### src/rtl/rfid_tag_packet_responder_pkg.sv
// Gen2 tag-side constants shared with the reader packet rxtx: opcode prefixes, frame lengths,
// tag inventory states and the slot-mask helper.
package rfid_tag_packet_responder_pkg;

    typedef enum logic [2:0] {
        StReady        = 3'd0,
        StArbitrate    = 3'd1,
        StReply        = 3'd2,
        StAcknowledged = 3'd3,
        StOpen         = 3'd4
    } tag_state_e;

    typedef enum logic [2:0] {
        CmdInvalid,
        CmdQueryRep,
        CmdAck,
        CmdQuery,
        CmdQueryAdj,
        CmdReqRn
    } cmd_e;

    // Frame lengths in bits, CRC included
    localparam logic [6:0] QueryRepLen = 7'd4;
    localparam logic [6:0] AckLen      = 7'd18;
    localparam logic [6:0] QueryLen    = 7'd22;
    localparam logic [6:0] QueryAdjLen = 7'd9;
    localparam logic [6:0] ReqRnLen    = 7'd40;

    localparam logic [1:0] QueryRepOp = 2'b00;
    localparam logic [1:0] AckOp      = 2'b01;
    localparam logic [3:0] QueryOp    = 4'b1000;
    localparam logic [3:0] QueryAdjOp = 4'b1001;
    localparam logic [7:0] ReqRnOp    = 8'b1100_0001;

    localparam logic [2:0] UpdnInc  = 3'b110;
    localparam logic [2:0] UpdnDec  = 3'b011;
    localparam logic [2:0] UpdnHold = 3'b000;

    localparam logic [15:0] LfsrTaps = 16'hB400;
    localparam logic [14:0] SlotWrap = 15'h7FFF;

    localparam logic [6:0] RepLenRn16   = 7'd16;
    localparam logic [6:0] RepLenEpc    = 7'd112;
    localparam logic [6:0] RepLenHandle = 7'd32;

    // (1 << q) - 1, limited to the 15-bit slot counter
    function automatic logic [14:0] slot_mask(input logic [3:0] q);
        logic [15:0] one_hot;
        one_hot = 16'd1 << q;
        return 15'(one_hot - 16'd1);
    endfunction

endpackage

### src/rtl/rfid_tag_rn16_lfsr.sv
// Free-running 16-bit Galois LFSR supplying RN16 values and slot draws; steps every clock.
module rfid_tag_rn16_lfsr
    import rfid_tag_packet_responder_pkg::*;
#(
    parameter logic [15:0] Seed = 16'hACE1
) (
    input  logic        clk,
    input  logic        reset,
    output logic [15:0] lfsr_o
);

    logic [15:0] lfsr_q;
    logic [15:0] lfsr_d;

    always_comb begin
        lfsr_d = {1'b0, lfsr_q[15:1]};
        if (lfsr_q[0]) begin
            lfsr_d = lfsr_d ^ LfsrTaps;
        end
        // The all-zero state is a lock-up point; only reachable from a zero seed
        if (lfsr_d == 16'h0) begin
            lfsr_d = Seed;
        end
    end

    always_ff @(posedge clk or posedge reset) begin
        if (reset) begin
            lfsr_q <= Seed;
        end else begin
            lfsr_q <= lfsr_d;
        end
    end

    assign lfsr_o = lfsr_q;

endmodule

### src/rtl/rfid_tag_packet_responder.sv
// Tag-side Gen2 packet responder: collects decoded PIE bits, parses inventory commands, runs the
// tag inventory state machine and launches backscatter replies via a go pulse.
module rfid_tag_packet_responder
    import rfid_tag_packet_responder_pkg::*;
#(
    parameter logic [15:0] LFSR_SEED = 16'hACE1,
    parameter logic [15:0] PC_WORD   = 16'h3000,
    parameter logic [95:0] EPC       = 96'h0
) (
    input  logic         clk,
    input  logic         reset,
    input  logic         rx_start_i,
    input  logic         rx_bit_valid_i,
    input  logic         rx_bit_i,
    input  logic         rx_end_i,
    input  logic         tx_busy_i,
    output logic         tx_go_o,
    output logic [6:0]   tx_len_o,
    output logic [111:0] tx_data_o,
    output logic [2:0]   bs_miller_o,
    output logic         bs_trext_o,
    output logic         bs_dr_o,
    output logic [2:0]   tag_state_o,
    output logic [15:0]  handle_o
);

    logic [15:0] lfsr;

    rfid_tag_rn16_lfsr #(
        .Seed(LFSR_SEED)
    ) u_lfsr (
        .clk   (clk),
        .reset (reset),
        .lfsr_o(lfsr)
    );

    // Bit collector
    logic [63:0] sr_q;
    logic [6:0]  cnt_q;
    logic        active_q;

    always_ff @(posedge clk or posedge reset) begin
        if (reset) begin
            sr_q     <= '0;
            cnt_q    <= '0;
            active_q <= 1'b0;
        end else if (rx_start_i) begin
            sr_q     <= '0;
            cnt_q    <= '0;
            active_q <= 1'b1;
        end else begin
            if (rx_bit_valid_i && active_q) begin
                sr_q <= {sr_q[62:0], rx_bit_i};
                if (cnt_q != 7'd127) begin
                    cnt_q <= cnt_q + 7'd1;
                end
            end
            if (rx_end_i) begin
                active_q <= 1'b0;
            end
        end
    end

    // No accepted command is longer than 40 bits
    logic unused_sr;
    assign unused_sr = ^sr_q[63:40];

    // Inventory state
    tag_state_e    state_q;
    logic [3:0]    q_q;
    logic [14:0]   slot_q;
    logic [1:0]    session_q;
    logic [15:0]   handle_q;
    logic [2:0]    miller_q;
    logic          trext_q;
    logic          dr_q;
    logic          tx_go_q;
    logic [6:0]    tx_len_q;
    logic [111:0]  tx_data_q;

    // Command decode, valid only in the rx_end cycle
    cmd_e        cmd;
    logic [3:0]  adj_q;
    logic [3:0]  draw_q;
    logic [14:0] draw_slot;
    logic        frame_done;
    logic        in_round;
    logic        ack_match;
    logic        reqrn_ok;

    always_comb begin
        cmd   = CmdInvalid;
        adj_q = q_q;
        if (cnt_q == QueryRepLen && sr_q[3:2] == QueryRepOp && sr_q[1:0] == session_q) begin
            cmd = CmdQueryRep;
        end else if (cnt_q == AckLen && sr_q[17:16] == AckOp) begin
            cmd = CmdAck;
        end else if (cnt_q == QueryLen && sr_q[21:18] == QueryOp) begin
            cmd = CmdQuery;
        end else if (cnt_q == QueryAdjLen && sr_q[8:5] == QueryAdjOp
                     && sr_q[4:3] == session_q) begin
            case (sr_q[2:0])
                UpdnInc: begin
                    cmd   = CmdQueryAdj;
                    adj_q = (q_q == 4'hF) ? q_q : q_q + 4'd1;
                end
                UpdnDec: begin
                    cmd   = CmdQueryAdj;
                    adj_q = (q_q == 4'h0) ? q_q : q_q - 4'd1;
                end
                UpdnHold: cmd = CmdQueryAdj;
                default:  cmd = CmdInvalid;
            endcase
        end else if (cnt_q == ReqRnLen && sr_q[39:32] == ReqRnOp) begin
            cmd = CmdReqRn;
        end

        draw_q    = (cmd == CmdQuery) ? sr_q[8:5] : adj_q;
        draw_slot = lfsr[14:0] & slot_mask(draw_q);
    end

    assign frame_done = rx_end_i && active_q && !tx_busy_i;
    assign in_round   = (state_q == StReply) || (state_q == StAcknowledged) || (state_q == StOpen);
    assign ack_match  = (sr_q[15:0] == handle_q);
    assign reqrn_ok   = ((state_q == StAcknowledged) || (state_q == StOpen))
                        && (sr_q[31:16] == handle_q);

    always_ff @(posedge clk or posedge reset) begin
        if (reset) begin
            state_q   <= StReady;
            q_q       <= '0;
            slot_q    <= '0;
            session_q <= '0;
            handle_q  <= '0;
            miller_q  <= '0;
            trext_q   <= 1'b0;
            dr_q      <= 1'b0;
            tx_go_q   <= 1'b0;
            tx_len_q  <= '0;
            tx_data_q <= '0;
        end else begin
            tx_go_q <= 1'b0;
            if (frame_done) begin
                unique case (cmd)
                    CmdQuery, CmdQueryAdj: begin
                        if (cmd == CmdQuery) begin
                            dr_q      <= sr_q[17];
                            miller_q  <= {1'b0, sr_q[16:15]};
                            trext_q   <= sr_q[14];
                            session_q <= sr_q[11:10];
                        end
                        q_q      <= draw_q;
                        slot_q   <= draw_slot;
                        handle_q <= lfsr;
                        if (draw_slot == 15'd0) begin
                            state_q   <= StReply;
                            tx_go_q   <= 1'b1;
                            tx_len_q  <= RepLenRn16;
                            tx_data_q <= {96'h0, lfsr};
                        end else begin
                            state_q <= StArbitrate;
                        end
                    end
                    CmdQueryRep: begin
                        unique case (state_q)
                            StArbitrate: begin
                                if (slot_q == 15'd0) begin
                                    slot_q <= SlotWrap;
                                end else begin
                                    slot_q <= slot_q - 15'd1;
                                    if (slot_q == 15'd1) begin
                                        state_q   <= StReply;
                                        tx_go_q   <= 1'b1;
                                        tx_len_q  <= RepLenRn16;
                                        tx_data_q <= {96'h0, handle_q};
                                    end
                                end
                            end
                            StReply: begin
                                state_q <= StArbitrate;
                                slot_q  <= SlotWrap;
                            end
                            StAcknowledged, StOpen: state_q <= StReady;
                            default: ;
                        endcase
                    end
                    CmdAck: begin
                        if (in_round) begin
                            if (ack_match) begin
                                state_q   <= StAcknowledged;
                                tx_go_q   <= 1'b1;
                                tx_len_q  <= RepLenEpc;
                                tx_data_q <= {PC_WORD, EPC};
                            end else begin
                                state_q <= StArbitrate;
                            end
                        end
                    end
                    CmdReqRn: begin
                        if (reqrn_ok) begin
                            handle_q  <= lfsr;
                            state_q   <= StOpen;
                            tx_go_q   <= 1'b1;
                            tx_len_q  <= RepLenHandle;
                            tx_data_q <= {80'h0, lfsr, 16'h0};
                        end else if (in_round) begin
                            state_q <= StArbitrate;
                        end
                    end
                    default: begin
                        if (in_round) begin
                            state_q <= StArbitrate;
                        end
                    end
                endcase
            end
        end
    end

    assign tx_go_o     = tx_go_q;
    assign tx_len_o    = tx_len_q;
    assign tx_data_o   = tx_data_q;
    assign bs_miller_o = miller_q;
    assign bs_trext_o  = trext_q;
    assign bs_dr_o     = dr_q;
    assign tag_state_o = state_q;
    assign handle_o    = handle_q;

endmodule

### config.mk
export PLATFORM = asap7
export DESIGN_NAME = rfid_tag_packet_responder
export DESIGN_NICKNAME = d
export VERILOG_FILES = /design/src/rtl/rfid_tag_packet_responder_pkg.sv /design/src/rtl/rfid_tag_rn16_lfsr.sv /design/src/rtl/rfid_tag_packet_responder.sv
export SDC_FILE = /design/constraint.sdc
export NUM_CORES = 1
export LEC_CHECK = 0
export BUFFER_PORTS_ARGS = -buffer_cell BUFx2_ASAP7_75t_R
export CAP_MARGIN = 5
export CORE_MARGIN = 0.75
export CORE_UTILIZATION = 63
export CORNER = BC
export CTS_CLUSTER_SIZE = 20
export DETAILED_ROUTE_END_ITERATION = 8
export GPL_TIMING_DRIVEN = 0
export HOLD_SLACK_MARGIN = 8.0
export PLACE_DENSITY = 0.88
export REMOVE_ABC_BUFFERS = 1
export SYNTH_ARGS = -nofsm -noshare
export SYNTH_HDL_FRONTEND = slang
export SYNTH_HIERARCHICAL = 1
export SYNTH_MINIMUM_KEEP_SIZE = 0
export SYNTH_SLANG_ARGS = --single-unit
### constraint.sdc
# times in ps, capacitances in fF
create_clock -name clk -period 538 [get_ports clk]
set_input_delay 53.8 -clock clk [delete_from_list [all_inputs] [get_ports clk]]
set_output_delay 53.8 -clock clk [all_outputs]
set_load 5 [all_outputs]
==> results of run 1 <==
## placed cells by master, fill, tap and decap left out, types with 4 or more instances in the layout
master,synthesis,final
INVx1,148,147
DFFASRHQNx1,144,144
TIEHIx1,2,144
AO21x1,97,97
TIELOx1,1,83
BUFx2,134,73
OA21x2,59,59
NAND2x1,53,53
OA211x2,48,48
XOR2x2,31,31
AO22x1,31,31
OR3x1,30,30
OR4x1,28,28
AND4x1,23,23
AND3x1,19,19
OA22x2,18,18
AND2x2,17,17
AOI21x1,16,16
BUFx10,0,16
NOR2x1,15,15
OAI21x1,14,14
AO22x2,12,12
OR2x2,10,10
OR5x1,9,9
AO21x2,8,8
XNOR2x2,6,6
AND5x1,6,6
NOR3x1,4,4
AO221x1,4,4
CKINVDCx6p67,0,4
## sequential cells by signal, summed over array words and instances, names as in the netlist
register	count
sr_q	40
tx_data_o	32
handle_o	16
u_lfsr/lfsr_o	16
slot_q	15
cnt_q	7
q_q	4
tag_state_o	3
tx_len_o	3
bs_miller_o	2
session_q	2
active_q	1
bs_dr_o	1
bs_trext_o	1
tx_go_o	1
## cells by family after synthesis
logic type	count (synthesis)
AO/OA/AOI/OAI	322
XOR/XNOR	38
buffers and inverters	295
flip-flops	144
other	3
AND/OR/NAND/NOR	223
## critical path, cell delays in order, from the launching register on
cell	delay (ps)
DFFASRHQNx1	71
XOR2x2	30
OR5x1	39
NOR3x1	81
OR5x1	36
AND5x1	76
AND4x2	55
OA33x2	31
## area by class of cell
type,instances,area (sq um)
Clock buffer,19,3.78
Clock inverter,13,2.87
Fill cell,1032,63.3
Inverter,151,6.68
Multi-Input combinational cell,583,63.9
Sequential cell,144,54.6
Tap cell,108,3.15
Tie cell,227,9.93
Timing Repair Buffer,75,5.96
## per-layer routing
metal / vias up / share of wire, % / GRT usage, %
M7: - / 0 / 0
M6: 0 / 0.034 / 0
M5: 2 / 3.4 / 3.20
M4: 133 / 15 / 3.64
M3: 1010 / 50 / 28.1
M2: 5518 / 31 / 32.7
M1: 3581 / - / -
## power by group
group	switching (uW)	internal [uW]
Combinational	82.4	45.6
Clock	194	216
Sequential	13.9	291
Total	291	553
## what timing repair did
item | in CTS | in global routing
setup buffers | 0 | 0
hold endpoints to repair | 4 | 2
resized for setup | 0 | 0
hold buffers | 4 | 2
## cells in the mapped netlist, drive strengths merged, types with 16 or more instances
library cell	number
INV	151
BUF	144
DFFASRHQN	144
AO21	105
OA21	59
NAND2	54
OA211	48
AO22	43
XOR2	32
OR3	30
OR4	28
AND4	24
AND3	21
OA22	18
AND2	17
AOI21	16
NOR2	16
## per-stage QoR
stage | hold WS [ps] | utilization [%]
floorplan | 37.0 | -
global placement | 38.1 | 66.8
detailed placement | 38.8 | 67.1
CTS | 9.45 | 70.4
global route | 15.7 | 70.4
finish | 15.2 | 70.4
## worst max path at each step
| stage | startpoint | depth (start not counted) | to | slack (ps) |
|---|---|---|---|---|
| global route | sr_q[1]$_DFFE_PP0P_ | 7 | tx_len_o[5]$_DFFE_PP0P_ | 84 |
| global placement | sr_q[1]$_DFFE_PP0P_ | 7 | tx_len_o[5]$_DFFE_PP0P_ | 109 |
| finish | sr_q[1]$_DFFE_PP0P_ | 7 | tx_len_o[5]$_DFFE_PP0P_ | 92 |
| floorplan | sr_q[1]$_DFFE_PP0P_ | 7 | tx_len_o[5]$_DFFE_PP0P_ | 164 |
| detailed placement | sr_q[1]$_DFFE_PP0P_ | 7 | tx_len_o[5]$_DFFE_PP0P_ | 102 |
| CTS | sr_q[1]$_DFFE_PP0P_ | 7 | tx_len_o[5]$_DFFE_PP0P_ | 98 |
==> run_results.csv, run 1 <==
group,metric,value,unit
run_status,outcome,"complete, no violations",
final_layout,n_antenna_cell,0,
route,drt_iter0_markers,306,
route,m2Wirelength,925,um
floorplanning,start_util,63.6,%
logic_synthesis,synth_comb_area_leader,"compound AO/OA/AOI/OAI gates",
route,ant_nets,0,
flow_run,drv_cap,0,
logic_synthesis,syn_area,136,sq um
final_layout,finalInstanceArea,151,sq um
place,post_dp_cell_area,144,sq um
sta,rsz0062_at_grt,"false",
sta,setup_violations,0,
logic_synthesis,yosysUniqueCellTypes,46,
sta,relSlewSlack,25.7,%
logic_synthesis,synth_compound_area_share,26.4,%
final_layout,synthToLayoutAreaGrowth,10.8,%
sta,finalSetupTns,0,ps
logic_synthesis,ys_seq_elements,144,
setup_path,r2r_start,"sr_q[1]$_DFFE_PP0P_",
setup_path,setup.worst_path.start_class,"register",
logic_synthesis,syn_inst,1025,
clock_tree,cts_max_level,4,
setup_path,cp-end-kind,"register",
route,dr_wl_m4,461,um
sta,tightest_slew,238,ps
logic_synthesis,synth_top_cell_area_share,40.1,%
sta,fmax,2240,MHz
route,routed_via_density,7.76,
logic_synthesis,syn_avg_cell_area,0.133,sq um
sta,finalMaxSlewViolations,0,
setup_path,worstPathMaxFanout,34,
final_layout,final_nets,1206,
floorplanning,ios,151,
power_and_ir_drop,p_leak,0.0824,uW
place,dpl.hpwl,2.11,mm
setup_path,required,585,ps
global_routing,grt_max_degree,54,
sta,hold_viol,0,
logic_synthesis,synthTopCellsByArea,"DFFASRHQNx1 40%, BUFx2 7.2%, AO21x1 6.2%, INVx1 4.8%, OA21x2 4.4%",
floorplanning,die_w,16.2,um
route,wl,2.98,mm
clock_tree,clk_latency,64,ps
power_and_ir_drop,p_per_area,5590,nW/um^2
final_layout,final_cells,1320,
power_and_ir_drop,p_total,844,uW
logic_synthesis,ys_warn_count,33,
route,vias,10200,
setup_path,reg2reg_slack,92,ps
floorplanning,row_count,54,
logic_synthesis,synth_fa_ha_area_share,0,%
global_routing,grt_overflow,0,
final_layout,layout-drive-gt1-share,27.3,%
logic_synthesis,yosysSeqAreaShare,40.1,%
clock_tree,clockBufferDepth,2,
clock_tree,clock-sinks,144,
logic_synthesis,synth-main-ff-cell,"DFFASRHQNx1",
floorplanning,design.die.area,263,sq um
place,gp_congestion,0.618,
logic_synthesis,synth_xor_area_share,4.49,%
setup_path,reg2reg_to,"tx_len_o[5]$_DFFE_PP0P_",
floorplanning,fp.dieH,16.2,um
place,place_ws,102,ps
sta,min_period,446,ps
setup_path,arrival,493,ps
power_and_ir_drop,ir_drop,2840,uV
route,wl_per_cell,2.26,um
logic_synthesis,yosys.area_share.simple,16.0,%
global_routing,grt_usage,13.8,%
setup_path,r2r_cells,7,
min_path,hp-class,"primary input to async pin",
logic_synthesis,yosys.area.top_type,"DFFASRHQNx1",
floorplanning,coreArea,214,sq um
route,first_pass_iters,4,
place,dp.cells,1282,
global_routing,grt_pass1_vias,9194,
sta,period_share,82.8,%
sta,finalWorstSetupSlack,92.4,ps
clock_tree,path_clk_slew,13,ps
route,route.detailed.drc,0,
clock_tree,root_buffer,"BUFx4",
clock_tree,cts-buffers-inserted,17,
global_routing,grt_pass1_wl,4.65,mm
sta,skew,5.19,ps
place,io_buffers,67,
clock_tree,cts_tree,"done",
setup_path,criticalPathCategory,"register to register",
logic_synthesis,synthArstFlopShare,100,%
route,wl_m3,1.49,mm
Power figures use the tool's default switching activity.
==> inputs of run 2 (changes only) <==
--- a/config.mk
+++ b/config.mk
@@ -5,16 +5,17 @@
 export SDC_FILE = /design/constraint.sdc
 export NUM_CORES = 1
 export LEC_CHECK = 0
+export ABC_AREA = 1
 export BUFFER_PORTS_ARGS = -buffer_cell BUFx2_ASAP7_75t_R
 export CAP_MARGIN = 5
 export CORE_MARGIN = 0.75
-export CORE_UTILIZATION = 63
+export CORE_UTILIZATION = 60
 export CORNER = BC
 export CTS_CLUSTER_SIZE = 20
 export DETAILED_ROUTE_END_ITERATION = 8
 export GPL_TIMING_DRIVEN = 0
 export HOLD_SLACK_MARGIN = 8.0
-export PLACE_DENSITY = 0.88
+export PLACE_DENSITY = 0.83
 export REMOVE_ABC_BUFFERS = 1
 export SYNTH_ARGS = -nofsm -noshare
 export SYNTH_HDL_FRONTEND = slang
==> constraint.sdc (replaced) <==
# times in ps, capacitances in fF
create_clock -name clk -period 440 [get_ports clk]
set_input_delay 44 -clock clk [delete_from_list [all_inputs] [get_ports clk]]
set_output_delay 44 -clock clk [all_outputs]
set_load 5 [all_outputs]
==> run 2 against run 1 <==
Non-clock buffer count grew 7. Routed wire length grew 13%. Maximum frequency grew 5.8%. Area after synthesis grew 17%. Critical path type unchanged. Cell count grew 18%. First-iteration DRC count shrank 11%. Sequential cell count is the same. Highest routed layer is now M5. Clock-buffer cell count shrank 1.
==> run_results.csv, run 2 <==
group,metric,value,unit
final_layout,final_core_util,66.6,%
floorplanning,start_util,60.4,%
logic_synthesis,yosys.area_share.simple,29.5,%
place,io_buffers,67,
setup_path,reg2reg_slack,19,ps
logic_synthesis,syn_inst,1244,
setup_path,r2r_cells,12,
final_layout,regArea,54.6,sq um
clock_tree,cts_max_level,4,
final_layout,largest_register_ffs,40,
logic_synthesis,synth_xor_area_share,4.35,%
global_routing,grt_max_degree,56,
setup_path,cp-end-kind,"register",
place,gp_congestion,0.595,
final_layout,n_antenna_cell,0,
run_status,outcome,"complete, no violations",
setup_path,r2r_start,"cnt_q[2]$_DFFE_PP0P_",
final_layout,final_nets,1437,
sta,fmax,2370,MHz
route,drt_iter0_markers,273,
final_layout,fill_cells,1389,
route,wl,3.38,mm
sta,rsz0062_at_grt,"false",
floorplanning,design.die.area,316,sq um
route,routed_via_density,7.24,
sta,finalMaxSlewViolations,0,
route,dr_wl_m4,435,um
clock_tree,clk_latency,65,ps
logic_synthesis,ys_warn_count,33,
sta,hold_slack,6.30,ps
power_and_ir_drop,intPower,585,uW
logic_synthesis,synth_top_cell_area_share,34.3,%
route,wl_per_cell,2.16,um
floorplanning,fp.dieH,17.8,um
power_and_ir_drop,share_comb_of_total_power,10.2,%
final_layout,finalInstanceArea,175,sq um
logic_synthesis,yosys.area.top_type,"DFFASRHQNx1",
sta,finalSetupTns,0,ps
route,ant_nets,0,
setup_path,setup.worst_path.start_class,"register",
final_layout,largest-register,"sr_q",
floorplanning,row_count,60,
logic_synthesis,synth_comb_area_leader,"simple AND/OR/NAND/NOR gates",
place,dp.cells,1521,
logic_synthesis,syn_area,159,sq um
logic_synthesis,synth_fa_ha_area_share,0,%
logic_synthesis,synthTopCellsByArea,"DFFASRHQNx1 34%, OAI21x1 6.5%, BUFx2 5.5%, INVx1 5.3%, NAND3x1 4.8%",
logic_synthesis,synthArstFlopShare,100,%
power_and_ir_drop,netSwitchingPower,330,uW
place,dpl.hpwl,2.56,mm
clock_tree,clock-sinks,144,
sta,tightest_slew,227,ps
sta,min_period,421,ps
global_routing,grt_overflow,0,
route,route.detailed.drc,0,
floorplanning,coreArea,263,sq um
global_routing,grt_usage,13.0,%
logic_synthesis,ys_seq_elements,144,
global_routing,grt_pass1_vias,10300,
sta,skew,4.97,ps
power_and_ir_drop,clkPwrFrac,55.6,%
final_layout,multiInputGateArea,84.0,sq um
logic_synthesis,syn_avg_cell_area,0.128,sq um
place,post_dp_cell_area,167,sq um
setup_path,required,489,ps
setup_path,worstPathMaxFanout,35,
sta,setup_violations,0,
sta,relSlewSlack,28.9,%
final_layout,most-common-layout-cells,"191 x INVx1, 144 x DFFASRHQNx1, 144 x TIEHIx1",
final_layout,synthToLayoutAreaGrowth,10.3,%
logic_synthesis,yosysSeqAreaShare,34.3,%
clock_tree,cts-buffers-inserted,17,
power_and_ir_drop,p_leak,0.0994,uW
route,vias,11300,
setup_path,arrival,470,ps
route,first_pass_iters,4,
power_and_ir_drop,p_per_area,5220,nW/um^2
min_path,hp-class,"primary input to async pin",
clock_tree,path_clk_slew,15,ps
floorplanning,die_w,17.8,um
power_and_ir_drop,sequentialPowerShare,34.1,%
logic_synthesis,synth-main-ff-cell,"DFFASRHQNx1",
clock_tree,clockBufferDepth,2,
route,wl_m3,1.73,mm
clock_tree,root_buffer,"BUFx4",
sta,period_share,95.7,%
route,m2Wirelength,1.14,mm
flow_run,drv_cap,0,
sta,hold_viol,0,
final_layout,final_common_cell,"INVx1",
final_layout,layout-drive-gt1-share,20.6,%
logic_synthesis,synth.most_common_cell,"INVx1",
power_and_ir_drop,ir_drop,2940,uV
logic_synthesis,synth_compound_area_share,18.7,%
power_and_ir_drop,p_sw_share,36.1,%
global_routing,grt_pass1_wl,5.32,mm
floorplanning,ios,151,
logic_synthesis,synth_common_cells,"192 x INVx1, 144 x DFFASRHQNx1, 121 x BUFx2, 88 x OAI21x1, 86 x NOR2x1",
setup_path,criticalPathCategory,"register to register",
logic_synthesis,yosysUniqueCellTypes,44,
clock_tree,cts_tree,"done",
final_layout,final_cells,1563,
setup_path,reg2reg_to,"tx_data_o[4]$_DFFE_PP0P_",
==> run 2: cell types whose count changed in the layout (fill, tap and decap cells not counted), moves of 23 or more <==
cell | before | now
OAI21x1 | 14 | 88
AND3x1 | 19 | 85
NAND2x1 | 53 | 83
OA21x2 | 59 | 18
OA211x2 | 48 | 1
AO22x1 | 31 | 8
NAND3x1 | 1 | 48
NOR2x1 | 15 | 85
AND2x2 | 17 | 41
AOI21x1 | 16 | 40
NAND2x2 | 1 | 42
OR3x1 | 30 | 0
INVx1 | 147 | 191
==> run 2: power by group through the flow <==
| stage | sequential (uW) | combinational [uW] | clock (uW) |
|---|---|---|---|
| CTS | 313 | 91.8 | 511 |
| global route | 312 | 98.0 | 528 |
| detailed placement | 320 | 90.1 | 0 |
| floorplan | 321 | 78.4 | 0 |
| finish | 312 | 93.5 | 509 |
| global placement | 322 | 87.1 | 0 |
==> run 2: what timing repair did <==
| action | in CTS | in global routing |
|---|---|---|
| pin swaps | 2 | 1 |
| cloned | 1 | 0 |
| gates resized for setup | 6 | 1 |
| setup buffers | 2 | 1 |
| hold buffers | 6 | 0 |
| hold endpoints to repair | 33 | 0 |
| endpoints found under the setup margin | 35 | 26 |
==> run 2: worst max path at each step <==
stage / start / endpoint / slack, ps / cells after the start
6_report: cnt_q[2]$_DFFE_PP0P_ / tx_data_o[4]$_DFFE_PP0P_ / 19 / 12
3_3_place_gp: cnt_q[2]$_DFFE_PP0P_ / tx_data_o[21]$_DFFE_PP0P_ / -131 / 12
4_1_cts: sr_q[2]$_DFFE_PP0P_ / tx_data_o[14]$_DFFE_PP0P_ / 5 / 17
3_5_place_dp: cnt_q[2]$_DFFE_PP0P_ / tx_len_o[6]$_DFFE_PP0P_ / -134 / 12
2_1_floorplan: cnt_q[2]$_DFFE_PP0P_ / tx_data_o[10]$_DFFE_PP0P_ / -52 / 12
5_1_grt: cnt_q[2]$_DFFE_PP0P_ / tx_len_o[6]$_DFFE_PP0P_ / 9 / 12
==> run 2: cell type report <==
cell class	count	share of cell area, %
tap	120	2.00
sequential	144	31.1
clock inverter	14	1.88
tie	227	5.66
clock buffer	18	2.05
multi-input combinational	751	47.9
inverter	207	5.40
timing repair buffer	82	4.02
==> run 2: routing by layer <==
layer  part of all wire [%]  GRT usage, %  up-vias
M2                       34          30.2     6157
M4                       13          3.26      119
M3                       51          27.3      952
M6                        0             0        0
M7                        0             0        -
M1                        -             -     4086
M5                      2.2          2.55        0
==> run 2: cell families after synthesis <==
| kind of cell | after synthesis |
|---|---|
| simple gates | 437 |
| buf+inv | 347 |
| compound gates | 270 |
| flops | 144 |
| xor+xnor | 43 |
| other cells | 3 |
==> run 2: worst max-delay path: stages, from the launching register on <==
cell and delay [ps]:
DFFASRHQNx1 56, INVx1 19, NOR2x1 19, NAND2x1 11, OR5x1 36, NOR2x2 28
INVx1 34, AO21x1 56, NAND2x2 37, NOR3x2 26, INVx6 27, OAI21x1 17
NAND2x2 12
==> run 2: per-stage QoR <==
stage / setup slack [ps] / power, uW
5_1_grt: 9.07 / 938
3_5_place_dp: -134 / 411
2_1_floorplan: -52.4 / 400
6_report: 18.7 / 915
4_1_cts: 5.39 / 916
3_3_place_gp: -131 / 409
